### src/rtl/pipe_pkg.sv
// Shared opcode classes, instruction-field helpers and FSM states for the
// four-stage pipeline sequencer.
package pipe_pkg;

  localparam logic [3:0] OP_NOP  = 4'h0;
  localparam logic [3:0] OP_HALT = 4'hF;

  typedef enum logic [1:0] {
    S_WAIT,
    S_READY,
    S_HALT
  } state_t;

  function automatic logic [3:0] op_of(input logic [15:0] instr);
    return instr[15:12];
  endfunction

  // Ops 2 and 6..14 carry an immediate in [7:4] instead of rb
  function automatic logic imm_b_op(input logic [3:0] op);
    return (op == 4'h2) || ((op >= 4'h6) && (op <= 4'hE));
  endfunction

  function automatic logic writes_reg(input logic [15:0] instr);
    return (op_of(instr) != OP_NOP) && (op_of(instr) != OP_HALT);
  endfunction

  function automatic logic reads_ra(input logic [15:0] instr);
    return (op_of(instr) != OP_NOP) && (op_of(instr) != OP_HALT);
  endfunction

  function automatic logic reads_rb(input logic [15:0] instr);
    return reads_ra(instr) && !imm_b_op(op_of(instr));
  endfunction

  function automatic logic is_halt(input logic [15:0] instr);
    return op_of(instr) == OP_HALT;
  endfunction

endpackage

### src/rtl/pipe_sequencer_hazard_unit.sv
// Read-after-write hazard detection: the decode-stage instruction reads a
// register still pending a write from execute or writeback. No forwarding.
module hazard_unit
  import pipe_pkg::*;
(
  input  logic [15:0] ird,
  input  logic [15:0] ire,
  input  logic [15:0] irw,
  output logic        haz
);

  logic [3:0] ra;
  logic [3:0] rb;
  logic       ra_hit;
  logic       rb_hit;

  // Compare decode source fields against pending destinations
  always_comb begin
    ra     = ird[3:0];
    rb     = ird[7:4];
    ra_hit = (writes_reg(ire) && (ire[11:8] == ra)) ||
             (writes_reg(irw) && (irw[11:8] == ra));
    rb_hit = (writes_reg(ire) && (ire[11:8] == rb)) ||
             (writes_reg(irw) && (irw[11:8] == rb));
    haz    = (reads_ra(ird) && ra_hit) || (reads_rb(ird) && rb_hit);
  end

endmodule

### src/rtl/pipe_sequencer.sv
// Sequencing controller for the 16-bit four-stage DE2 CPU: program counter,
// stage instruction registers, hazard stalls, HALT drain and run/step control.
module pipe_sequencer
  import pipe_pkg::*;
#(
  parameter int PC_W = 10,
  parameter int IW   = 16
) (
  input  logic            clk,
  input  logic            rst_n,
  input  logic            run,
  input  logic            tick,
  input  logic            step,
  input  logic [IW-1:0]   instr_in,
  output logic [PC_W-1:0] mem_addr,
  output logic [IW-1:0]   irf,
  output logic [IW-1:0]   ird,
  output logic [IW-1:0]   ire,
  output logic [IW-1:0]   irw,
  output logic            adv,
  output logic            op_latch,
  output logic            wb_we,
  output logic            stall,
  output logic            halted,
  output logic [15:0]     cycle_cnt,
  output logic [15:0]     stall_cnt
);

  state_t          state_q;
  state_t          state_d;
  logic            wait_q;
  logic            step_q;
  logic            fetch_stop;
  logic [PC_W-1:0] pc;
  logic            req;
  logic            do_adv;
  logic            haz;

  hazard_unit u_hazard (
    .ird (ird),
    .ire (ire),
    .irw (irw),
    .haz (haz)
  );

  assign mem_addr = pc;

  // State register, two-cycle memory-latency counter and step edge history
  always_ff @(posedge clk or negedge rst_n) begin
    if (!rst_n) begin
      state_q <= S_WAIT;
      wait_q  <= 1'b0;
      step_q  <= 1'b0;
    end else begin
      state_q <= state_d;
      wait_q  <= (state_q == S_WAIT) && !wait_q;
      step_q  <= step;
    end
  end

  // Next-state: only S_READY accepts requests; the rest are dropped
  always_comb begin
    req     = (run & tick) | (step & ~step_q);
    do_adv  = (state_q == S_READY) && req;
    state_d = state_q;
    unique case (state_q)
      S_WAIT:  if (wait_q) state_d = S_READY;
      S_READY: begin
        if (do_adv) begin
          // Stalled and fetch-stopped advances leave pc unchanged, so the
          // memory output is still valid and no latency wait is needed.
          if (is_halt(ire))            state_d = S_HALT;
          else if (haz || fetch_stop)  state_d = S_READY;
          else                         state_d = S_WAIT;
        end
      end
      S_HALT:  state_d = S_HALT;
      default: state_d = S_WAIT;
    endcase
  end

  // Datapath strobes, valid in the cycle before the updating edge
  always_comb begin
    adv      = do_adv;
    stall    = do_adv & haz;
    op_latch = do_adv & ~haz;
    wb_we    = do_adv & writes_reg(irw);
    halted   = (state_q == S_HALT);
  end

  // Pipeline registers, program counter, fetch-stop flag and counters
  always_ff @(posedge clk or negedge rst_n) begin
    if (!rst_n) begin
      pc         <= '0;
      irf        <= '0;
      ird        <= '0;
      ire        <= '0;
      irw        <= '0;
      fetch_stop <= 1'b0;
      cycle_cnt  <= '0;
      stall_cnt  <= '0;
    end else if (do_adv) begin
      irw       <= ire;
      cycle_cnt <= cycle_cnt + 16'd1;
      if (haz) begin
        ire       <= '0;
        stall_cnt <= stall_cnt + 16'd1;
      end else begin
        ire <= ird;
        if (fetch_stop) begin
          ird <= '0;
        end else begin
          ird <= irf;
          irf <= instr_in;
          pc  <= pc + PC_W'(1);
          if (is_halt(irf)) fetch_stop <= 1'b1;
        end
      end
    end
  end

endmodule

### config.mk
export PLATFORM = ihp-sg13g2
export DESIGN_NAME = pipe_sequencer
export DESIGN_NICKNAME = d
export VERILOG_FILES = /design/src/rtl/pipe_pkg.sv /design/src/rtl/pipe_sequencer_hazard_unit.sv /design/src/rtl/pipe_sequencer.sv
export SDC_FILE = /design/constraint.sdc
export NUM_CORES = 1
export LEC_CHECK = 0
export ABC_AREA = 1
export ABC_CLOCK_PERIOD_IN_PS = 1600
export BUFFER_PORTS_ARGS = -buffer_cell sg13g2_buf_4
export CAP_MARGIN = 5
export CORE_MARGIN = 22
export CORE_UTILIZATION = 48
export CTS_BUF_LIST = sg13g2_buf_8 sg13g2_buf_16
export DETAILED_ROUTE_END_ITERATION = 7
export PLACE_DENSITY = 0.84
export SKIP_CTS_REPAIR_TIMING = 1
export SLEW_MARGIN = 5
export SYNTH_ARGS = -nofsm -noshare
export SYNTH_HDL_FRONTEND = slang
export SYNTH_HIERARCHICAL = 1
export SYNTH_SLANG_ARGS = --single-unit
### constraint.sdc
create_clock -name clk -period 1.6 [get_ports clk]
set_clock_uncertainty 0.15 [all_clocks]
set_input_delay 0.08 -clock clk [delete_from_list [all_inputs] [get_ports clk]]
set_output_delay 0.08 -clock clk [all_outputs]
set_load 0.01 [all_outputs]
* Word level (Yosys, flattened, before mapping) *
Index checks and enable logic that the tools add are counted.
Widths: inputs -> output; s select.

storage, ports and cells
  bits in registers = 111
  logic and storage cells = 76

operators by class
  add/subtract/negate cells = 3
  order comparisons = 2
  equal/unequal tests = 14
  muxes and demuxes = 9
  bitwise gates (word level) = 9
  reductions and logical operators = 28

operators by type and width
  operator               count
  $add 16x1->16 const B  2
  $mux 16                2
  $eq 4x4->1             4
  $logic_and 1x1->1      13
  $ne 4x4->1 const B     3
  $reduce_bool 4->1      3
  $add 10x1->10 const B  1
  $eq 4x4->1 const B     2
  $mux 2                 3
  $pmux 2 s3             1
  $reduce_and 2->1       3
  $and 1x1->1            5
  $logic_or 1x1->1       5
  $eq 4x2->1 const B     1
  $ge 4x3->1 const B     1
  $le 4x4->1 const B     1
  $ne 2x2->1 const B     2
  $mux 1                 3
  $not 1->1              3
  $reduce_and 3->1       1
  $eq 2x1->1 const B     1
  $eq 2x2->1 const B     1
  $logic_not 1->1        2
  $logic_not 2->1        1
  $or 1x1->1             1

* Longest topological paths before layout *
Gate-level depths: netlist (run 1).

  depth after elaboration = 12
  gate-level depth with buffers = 15
  depth with buffers taken out = 14

* By module *
The synthesis (run 1) kept the hierarchy.

by module, submodules not included
  module          times used  cells an instance  area an instance (um^2)  seq. area each (um^2)
  pipe_sequencer  1           437                8222.8                   5437.8
  hazard_unit     1           54                 520.7                    0.0

* Worst setup path after synthesis (run 1) *
No wires, ideal clock.

  path type = reg2reg
  start point = reg irw[12]
  end point = reg pc[7], in the netlist mem_addr[7]
  data arrival time = 1.431 ns
  required time = 1.327 ns
  setup slack = -0.104 ns
  stages on the path, launching flop included = 16
  buffers on the path = 1
  cells stage by stage = dfrbpq_1 > nand2_1 > o21ai_1 > nand2_1 > nand2_1 > nand2_1 > nand2_1 > nand2_1 > nor2_1 > nand2_1 > buf_2 > nor3_2 > nand3_1 > nor2b_2 > nand3_1 > xnor2_1

on the way
  word-level cells in the longest chain between the ends = 8

RTL lines
  item                                                    RTL line                                                            RTL
  start, declared                                         pipe_sequencer.sv:19                                                output logic [IW-1:0] irw,
  start signal, assigned                                  pipe_sequencer.sv:103                                               irw <= ire;
  $ne 4x4->1 / $reduce_bool 4->1 (equally long branches)  pipe_pkg.sv:24                                                      return (op_of(instr) != OP_NOP) && (op_of(instr) != OP_HALT);
  $logic_and 1x1->1 (*)                                   pipe_pkg.sv:24
  $logic_and 1x1->1 (on tied branches)                    pipe_sequencer_hazard_unit.sv:22, pipe_sequencer_hazard_unit.sv:24
  $logic_or 1x1->1 (on tied branches)                     pipe_sequencer_hazard_unit.sv:21, pipe_sequencer_hazard_unit.sv:23
  $logic_and 1x1->1                                       pipe_sequencer_hazard_unit.sv:25                                    haz = (reads_ra(ird) && ra_hit) || (reads_rb(ird) && rb_hit);
  $logic_or 1x1->1 (*)                                    pipe_sequencer_hazard_unit.sv:25
  net haz                                                 pipe_sequencer.sv:37                                                logic haz;
  $not 1->1 (no source line) (*)                          -
  $reduce_and 3->1 (no source line) (*)                   -
  end signal, assigned                                    pipe_sequencer.sv:115                                               pc <= pc + PC_W'(1);
  end, declared                                           pipe_sequencer.sv:34                                                logic [PC_W-1:0] pc;

The timed path passes the listed nets; every way through them passes the cells marked *.
A chain may end at the register's enable or synchronous reset.

* Worst setup path after layout (run 1) *
  start point = reg ird[1]
  end point = out stall

on the way
  word-level cells in the longest chain between the ends = 6

RTL lines
  item                                  RTL line                                                            RTL
  start, declared                       pipe_sequencer.sv:17                                                output logic [IW-1:0] ird,
  start signal, assigned                pipe_sequencer.sv:113                                               ird <= irf;
  $eq 4x4->1 (on tied branches)         pipe_sequencer_hazard_unit.sv:21, pipe_sequencer_hazard_unit.sv:22
  $logic_and 1x1->1 (on tied branches)  pipe_sequencer_hazard_unit.sv:21, pipe_sequencer_hazard_unit.sv:22
  $logic_or 1x1->1 (*)                  pipe_sequencer_hazard_unit.sv:21                                    ra_hit = (writes_reg(ire) && (ire[11:8] == ra)) ||
  $logic_and 1x1->1 (*)                 pipe_sequencer_hazard_unit.sv:25
  $logic_or 1x1->1 (*)                  pipe_sequencer_hazard_unit.sv:25
  net haz                               pipe_sequencer.sv:37
  $and 1x1->1 (*)                       pipe_sequencer.sv:85                                                stall = do_adv & haz;
  end, declared                         pipe_sequencer.sv:23                                                output logic stall,

Marked as above.

==> impl_metrics.toml, run 1 <==
[placement]
place.gp.congestion = 0.549
dpl_cell_area_mm2 = 0.0113
portBuffers = 131
dp.cells = 698
hpwl_um = 15200

[grt]
grt_pass1_wl_um = 28700
grtUsageTotal = 0.0803
grt_max_degree = 17
overflow = 0
antenna_found_initial = 0
grt_pass1_vias = 4196

[floorplan]
die_y_um = 179
initial_core_util = 0.490
dieArea_mm2 = 0.0320
nWellTaps = 0
ios = 132
die_x_um = 179
core_area_mm2 = 0.0178
fp-row-count = 35

[finish]
drive_above_1_share = 0.291
utilization = 0.712
num_antenna_cells = 0
stdcell_area_mm2 = 0.0127
fin_cells = 764
syn2layout_area_growth_pct = 45.3
fin_nets = 772

[cts]
root_buffer = "buf_8"
clk_latency_ns = 0.29
clock_sink_count = 111
max-clock-path-buffers = 2
clk_pin_slew_worst_paths_ns = 0.03
cts_buffers = 17
cts_tree = "done"
ctsHtreeMaxLevel = 4

[timing]
worstMarginPinSlew_ns = 0.238
drv_slew = 0
max_freq_ghz = 0.601
fin_ws_ns = -0.0651
min_period_ns = 1.67
setup_viol = 6
finalCritPeriodShare = 1.04
drv_fanout = 1
finalHoldViolCount = 0
slew_headroom = 0.905
rsz0062_at_grt = "true"

[drt]
wl_metal4_um = 306
ant_nets = 0
first_iter_violations = 192
viasPerCell = 5.41
via_count = 4137
wl_um = 19400
drc = 0
metal3_length_um = 8390
firstDrtPassIters = 4
wl_per_cell_um = 25.4
wl_metal2_um = 10700

[logic_synthesis]
synth_nets = 512
synth_warnings = 4
synth_cell_types = 25
netlist_instances = 491
syn_avg_cell_area_um2 = 17.8
ys_seq_area_frac = 0.622
netlist_area_mm2 = 0.00874
ys_ff_latch = 111

[run_status]
violations = "max-fanout violations, negative setup slack"
status = "finished with violations"

[critical_path]
worstPathRequired_ns = 1.37
criticalPathCategory = "flip-flop to output pin"
worst-path-max-fanout = 5
arrival_ns = 1.44
timing.critical_path.cells = "xnor2_1 > nand2_1 > nor2_1 > nand2_1 > nand2_2 > nand2_1 > nand2_2 > buf_2 > nand2_2 > inv_4 > buf_2 > buf_4"
slowest_delay_ns = 0.22
startpoint_type = "flip-flop"
crit_slowest_cell = "dfrbpq_2"
critPathCaptureType = "output pin"

[power]
powerDensity_mw_per_mm2 = 806
share_seq_of_total_power = 0.507
pwr-share-clk = 0.227
irDropWorstVdd_v = 0.0129
intPower_w = 0.00771
leakagePower_nw = 441
swShare = 0.247
pwr-share-comb = 0.266
p_switching_w = 0.00254

[run]
max_cap_violations = 0

[min_path]
hold_path.class = "input port to flip-flop"
[area by class of cell]
cell class,instances,area [um2]
Clock buffer,17,749
Fill cell,765,5140
Sequential cell,111,5480
Clock inverter,15,81.6
Timing Repair Buffer,255,3090
Multi-Input combinational cell,308,2980
Inverter,58,327
[power by group through the flow]
| stage | Sequential, W | Combinational (W) | Clock [W] |
|---|---|---|---|
| after global placement | 0.00519 | 0.00245 | 0 |
| after CTS | 0.00519 | 0.00254 | 0.00236 |
| after global routing | 0.00526 | 0.00297 | 0.00246 |
| final | 0.00520 | 0.00272 | 0.00233 |
| after detailed placement | 0.00522 | 0.00252 | 0 |
| after floorplan | 0.00531 | 0.000905 | 0 |
[synthesized netlist by cell type, drive strengths merged]
cell,count,share of area
a21oi,21,0.022
a21o,1,0.0015
nor4,3,0.0037
nand4,5,0.0062
nand2,97,0.081
a22oi,2,0.0025
buf,14,0.012
nor3,11,0.012
nand2b,1,0.0010
and4,1,0.0017
nand3,13,0.013
xnor2,42,0.070
inv,58,0.037
nor2,35,0.030
o21ai,57,0.059
xor2,7,0.012
and2,2,0.0021
dfrbpq,111,0.62
nor2b,10,0.012
[cell families (layout without fill, tap and decap cells)]
kind of cell | after synthesis | count (layout) | synth area share
AOI/OAI and AO/OA | 81 | 81 | 0.0849
xor gates and xnor gates | 49 | 49 | 0.0813
buffers and inverters | 72 | 345 | 0.0486
DFF | 111 | 111 | 0.622
and+or+nand+nor | 178 | 178 | 0.163
[registers in the layout (all words and copies together), names as in the netlist]
register	count
state_q	2
ird	16
irw	16
cycle_cnt	16
mem_addr	10
fetch_stop	1
irf	16
wait_q	1
stall_cnt	16
ire	16
step_q	1
[metrics by stage]
step / setup TNS, ns / hold slack [ns] / total power, W / worst slack, ns
2_1_floorplan: -0.0512 / -0.0378 / 0.00621 / -0.0360
3_3_place_gp: 0 / 0.0252 / 0.00763 / 0.0120
3_5_place_dp: -0.532 / 0.0330 / 0.00774 / -0.0645
4_1_cts: -1.12 / -0.278 / 0.0101 / -0.238
5_1_grt: -2.08 / 0.0591 / 0.0107 / -0.177
6_report: -0.209 / 0.0673 / 0.0102 / -0.0651
[cells in the final DEF, fill, tap and decap left out, types with 18 or more instances in the layout]
master and count:
dfrbpq_2 23, dfrbpq_1 88, buf_4 132, a21oi_1 21
o21ai_1 57, xnor2_1 42, buf_1 89, nor2_1 27
inv_1 71, dlygate4sd3_1 18, nand2_1 80
[layer usage]
layer,share of wire,track usage
Metal5,0,0
Metal4,0.016,0.00187
Metal3,0.43,0.127
Metal2,0.55,0.202
[worst max-delay path, delay by kind of cell, from the launching register on]
| family | cells | cell delay [ns] |
|---|---|---|
| XOR/XNOR | 1 | 0.12 |
| buffers and inverters | 4 | 0.32 |
| flip-flops | 1 | 0.22 |
| AND/OR/NAND/NOR | 7 | 0.48 |
[worst paths after layout]
| check | slack, ns | startpoint | end | cells past startpoint |
|---|---|---|---|---|
| setup reg to reg | -0.05 | ird[1] | stall_cnt[7] | 14 |
| max in group asynchronous | 0.54 | rst_n | ird[7] | 4 |
| min in group asynchronous | 0.23 | rst_n | stall_cnt[15] | 2 |
| hold / removal | 0.07 | run | state_q[0] | 6 |
| hold reg to reg | 0.09 | wait_q | wait_q | 1 |
| setup / recovery | -0.07 | ird[1] | stall | 12 |
(Power assumes the default switching activity.)
==> inputs of run 2 (changes only) <==
--- a/config.mk
+++ b/config.mk
@@ -7,7 +7,7 @@
 export LEC_CHECK = 0
 export ABC_AREA = 1
 export ABC_CLOCK_PERIOD_IN_PS = 1600
-export BUFFER_PORTS_ARGS = -buffer_cell sg13g2_buf_4
+export BUFFER_PORTS_ARGS = -buffer_cell sg13g2_buf_2
 export CAP_MARGIN = 5
 export CORE_MARGIN = 22
 export CORE_UTILIZATION = 48
==> run 2 against run 1 <==
Against the previous run: the run still ends with max-fanout violations, negative setup slack unresolved; sequential power about the same; die area unchanged; clock-buffer cell count unchanged; first-iteration DRC count up 28%; sequential share of layout area up 2.2 points; core utilization down 3.4 points; critical endpoint is now mem_addr[7]; register-to-register slack better by 0.03 ns.
==> impl_metrics.toml, run 2 (synthesized netlist as in run 1, its figures left out) <==
[critical_path]
worst-path-max-fanout = 4
critPathCaptureType = "flip-flop"
criticalPathCategory = "flip-flop to flip-flop"
timing.critical_path.cells = "o21ai_1 > nand2_2 > nand2_1 > nand2_2 > nand2_2 > nand2_2 > nor2_2 > nand2_2 > nor3_2 > nand3_1 > nor2b_2 > nand3_1 > xnor2_1"
arrival_ns = 1.64
worstPathRequired_ns = 1.62
crit_slowest_cell = "dfrbpq_2"
startpoint_type = "flip-flop"
critPathTopFamily = "simple AND/OR/NAND/NOR gates"
crit_top_cell = "nand2_2"
slowest_delay_ns = 0.20
crit_buf_inv = 0

[floorplan]
die_y_um = 179
nWellTaps = 0
fp-row-count = 35
core_area_mm2 = 0.0178
die_x_um = 179
dieArea_mm2 = 0.0320
initial_core_util = 0.490
ios = 132

[drt]
ant_nets = 0
drc = 0
wl_um = 19900
wl_per_cell_um = 25.9
via_count = 4269
first_iter_violations = 246
firstDrtPassIters = 4
viasPerCell = 5.54

[finish]
stdcell_area_mm2 = 0.0121
final_common_cell = "buf_2"
num_antenna_cells = 0
fin_cells = 770
final_cell_mix = "142 x buf_2, 88 x buf_1, 86 x dfrbpq_1"
syn2layout_area_growth_pct = 38.4
fin_nets = 778
drive_above_1_share = 0.308

[run]
max_cap_violations = 0

[timing]
finalCritPeriodShare = 1.01
setup_viol = 4
worstMarginPinSlew_ns = 0.235
rsz0062_at_grt = "true"
finalHoldViolCount = 0
fin_tns_setup_ns = -0.0545
drv_fanout = 1
fin_ws_ns = -0.0238
max_freq_ghz = 0.616
min_period_ns = 1.62
hold_slack_ns = 0.0772
slew_headroom = 0.906
drv_slew = 0

[power]
irDropWorstVdd_v = 0.0115
leakagePower_nw = 458
powerDensity_mw_per_mm2 = 828

[cts]
cts_buffers = 17
max-clock-path-buffers = 2
clk_pin_slew_worst_paths_ns = 0.03
cts_tree = "done"
ctsHtreeMaxLevel = 4
root_buffer = "buf_8"
clk_latency_ns = 0.29
clock_sink_count = 111

[grt]
overflow = 0
grt_max_degree = 17
grt_pass1_wl_um = 28400
grtUsageTotal = 0.0795
grt_pass1_vias = 4123
antenna_found_initial = 0

[placement]
portBuffers = 131
place.gp.congestion = 0.554
dpl_cell_area_mm2 = 0.0105
hpwl_um = 15200
dp.cells = 694

[run_status]
status = "finished with violations"
violations = "max-fanout violations, negative setup slack"

[min_path]
hold_path.class = "input port to flip-flop"
run 2: final cells by class:
type	instances	area [um2]
sequential	111	5480
clock inverter	15	81.6
clock buffer	17	749
multi-input combinational	308	3000
timing repair buffer	261	2450
fill	809	5740
inverter	58	327
run 2: report_power, final:
part / internal (W) / total (W) / switching, W
sequential: 0.00479 / 0.00517 / 0.000375
combinational: 0.00114 / 0.00252 / 0.00138
clock: 0.00152 / 0.00234 / 0.000813
run 2: metal layers:
layer / wire (um) / track usage
Metal2: 10700 / 0.196
Metal3: 8430 / 0.125
Metal4: 746 / 0.00533
Metal5: 17 / 0
run 2: path summary, 6_finish.rpt:
kind | startpoint | endpoint | slack (ns) | cells after the start
max in group asynchronous | rst_n | irf[14] | 0.33 | 6
min in group asynchronous | rst_n | stall_cnt[4] | 0.24 | 2
worst min-delay path | run | state_q[0] | 0.08 | 6
worst min register to register | wait_q | wait_q | 0.10 | 1
worst max-delay path | irw[15] | mem_addr[7] | -0.02 | 13
worst max register to register | irw[15] | mem_addr[7] | -0.02 | 13
run 2: worst min-delay path: cells and delay by family:
family	cells	cell delay, ns
simple gates	2	0.11
compound gates	2	0.13
buf+inv	2	0.14
run 2: through the flow:
step | setup slack [ns] | power (W) | util
finish | -0.0238 | 0.0100 | 0.678
global route | -0.153 | 0.0105 | 0.678
CTS | -0.206 | 0.00974 | 0.637
detailed placement | -0.0700 | 0.00738 | 0.591
global placement | -0.0118 | 0.00727 | 0.590
floorplan | -0.0360 | 0.00621 | -
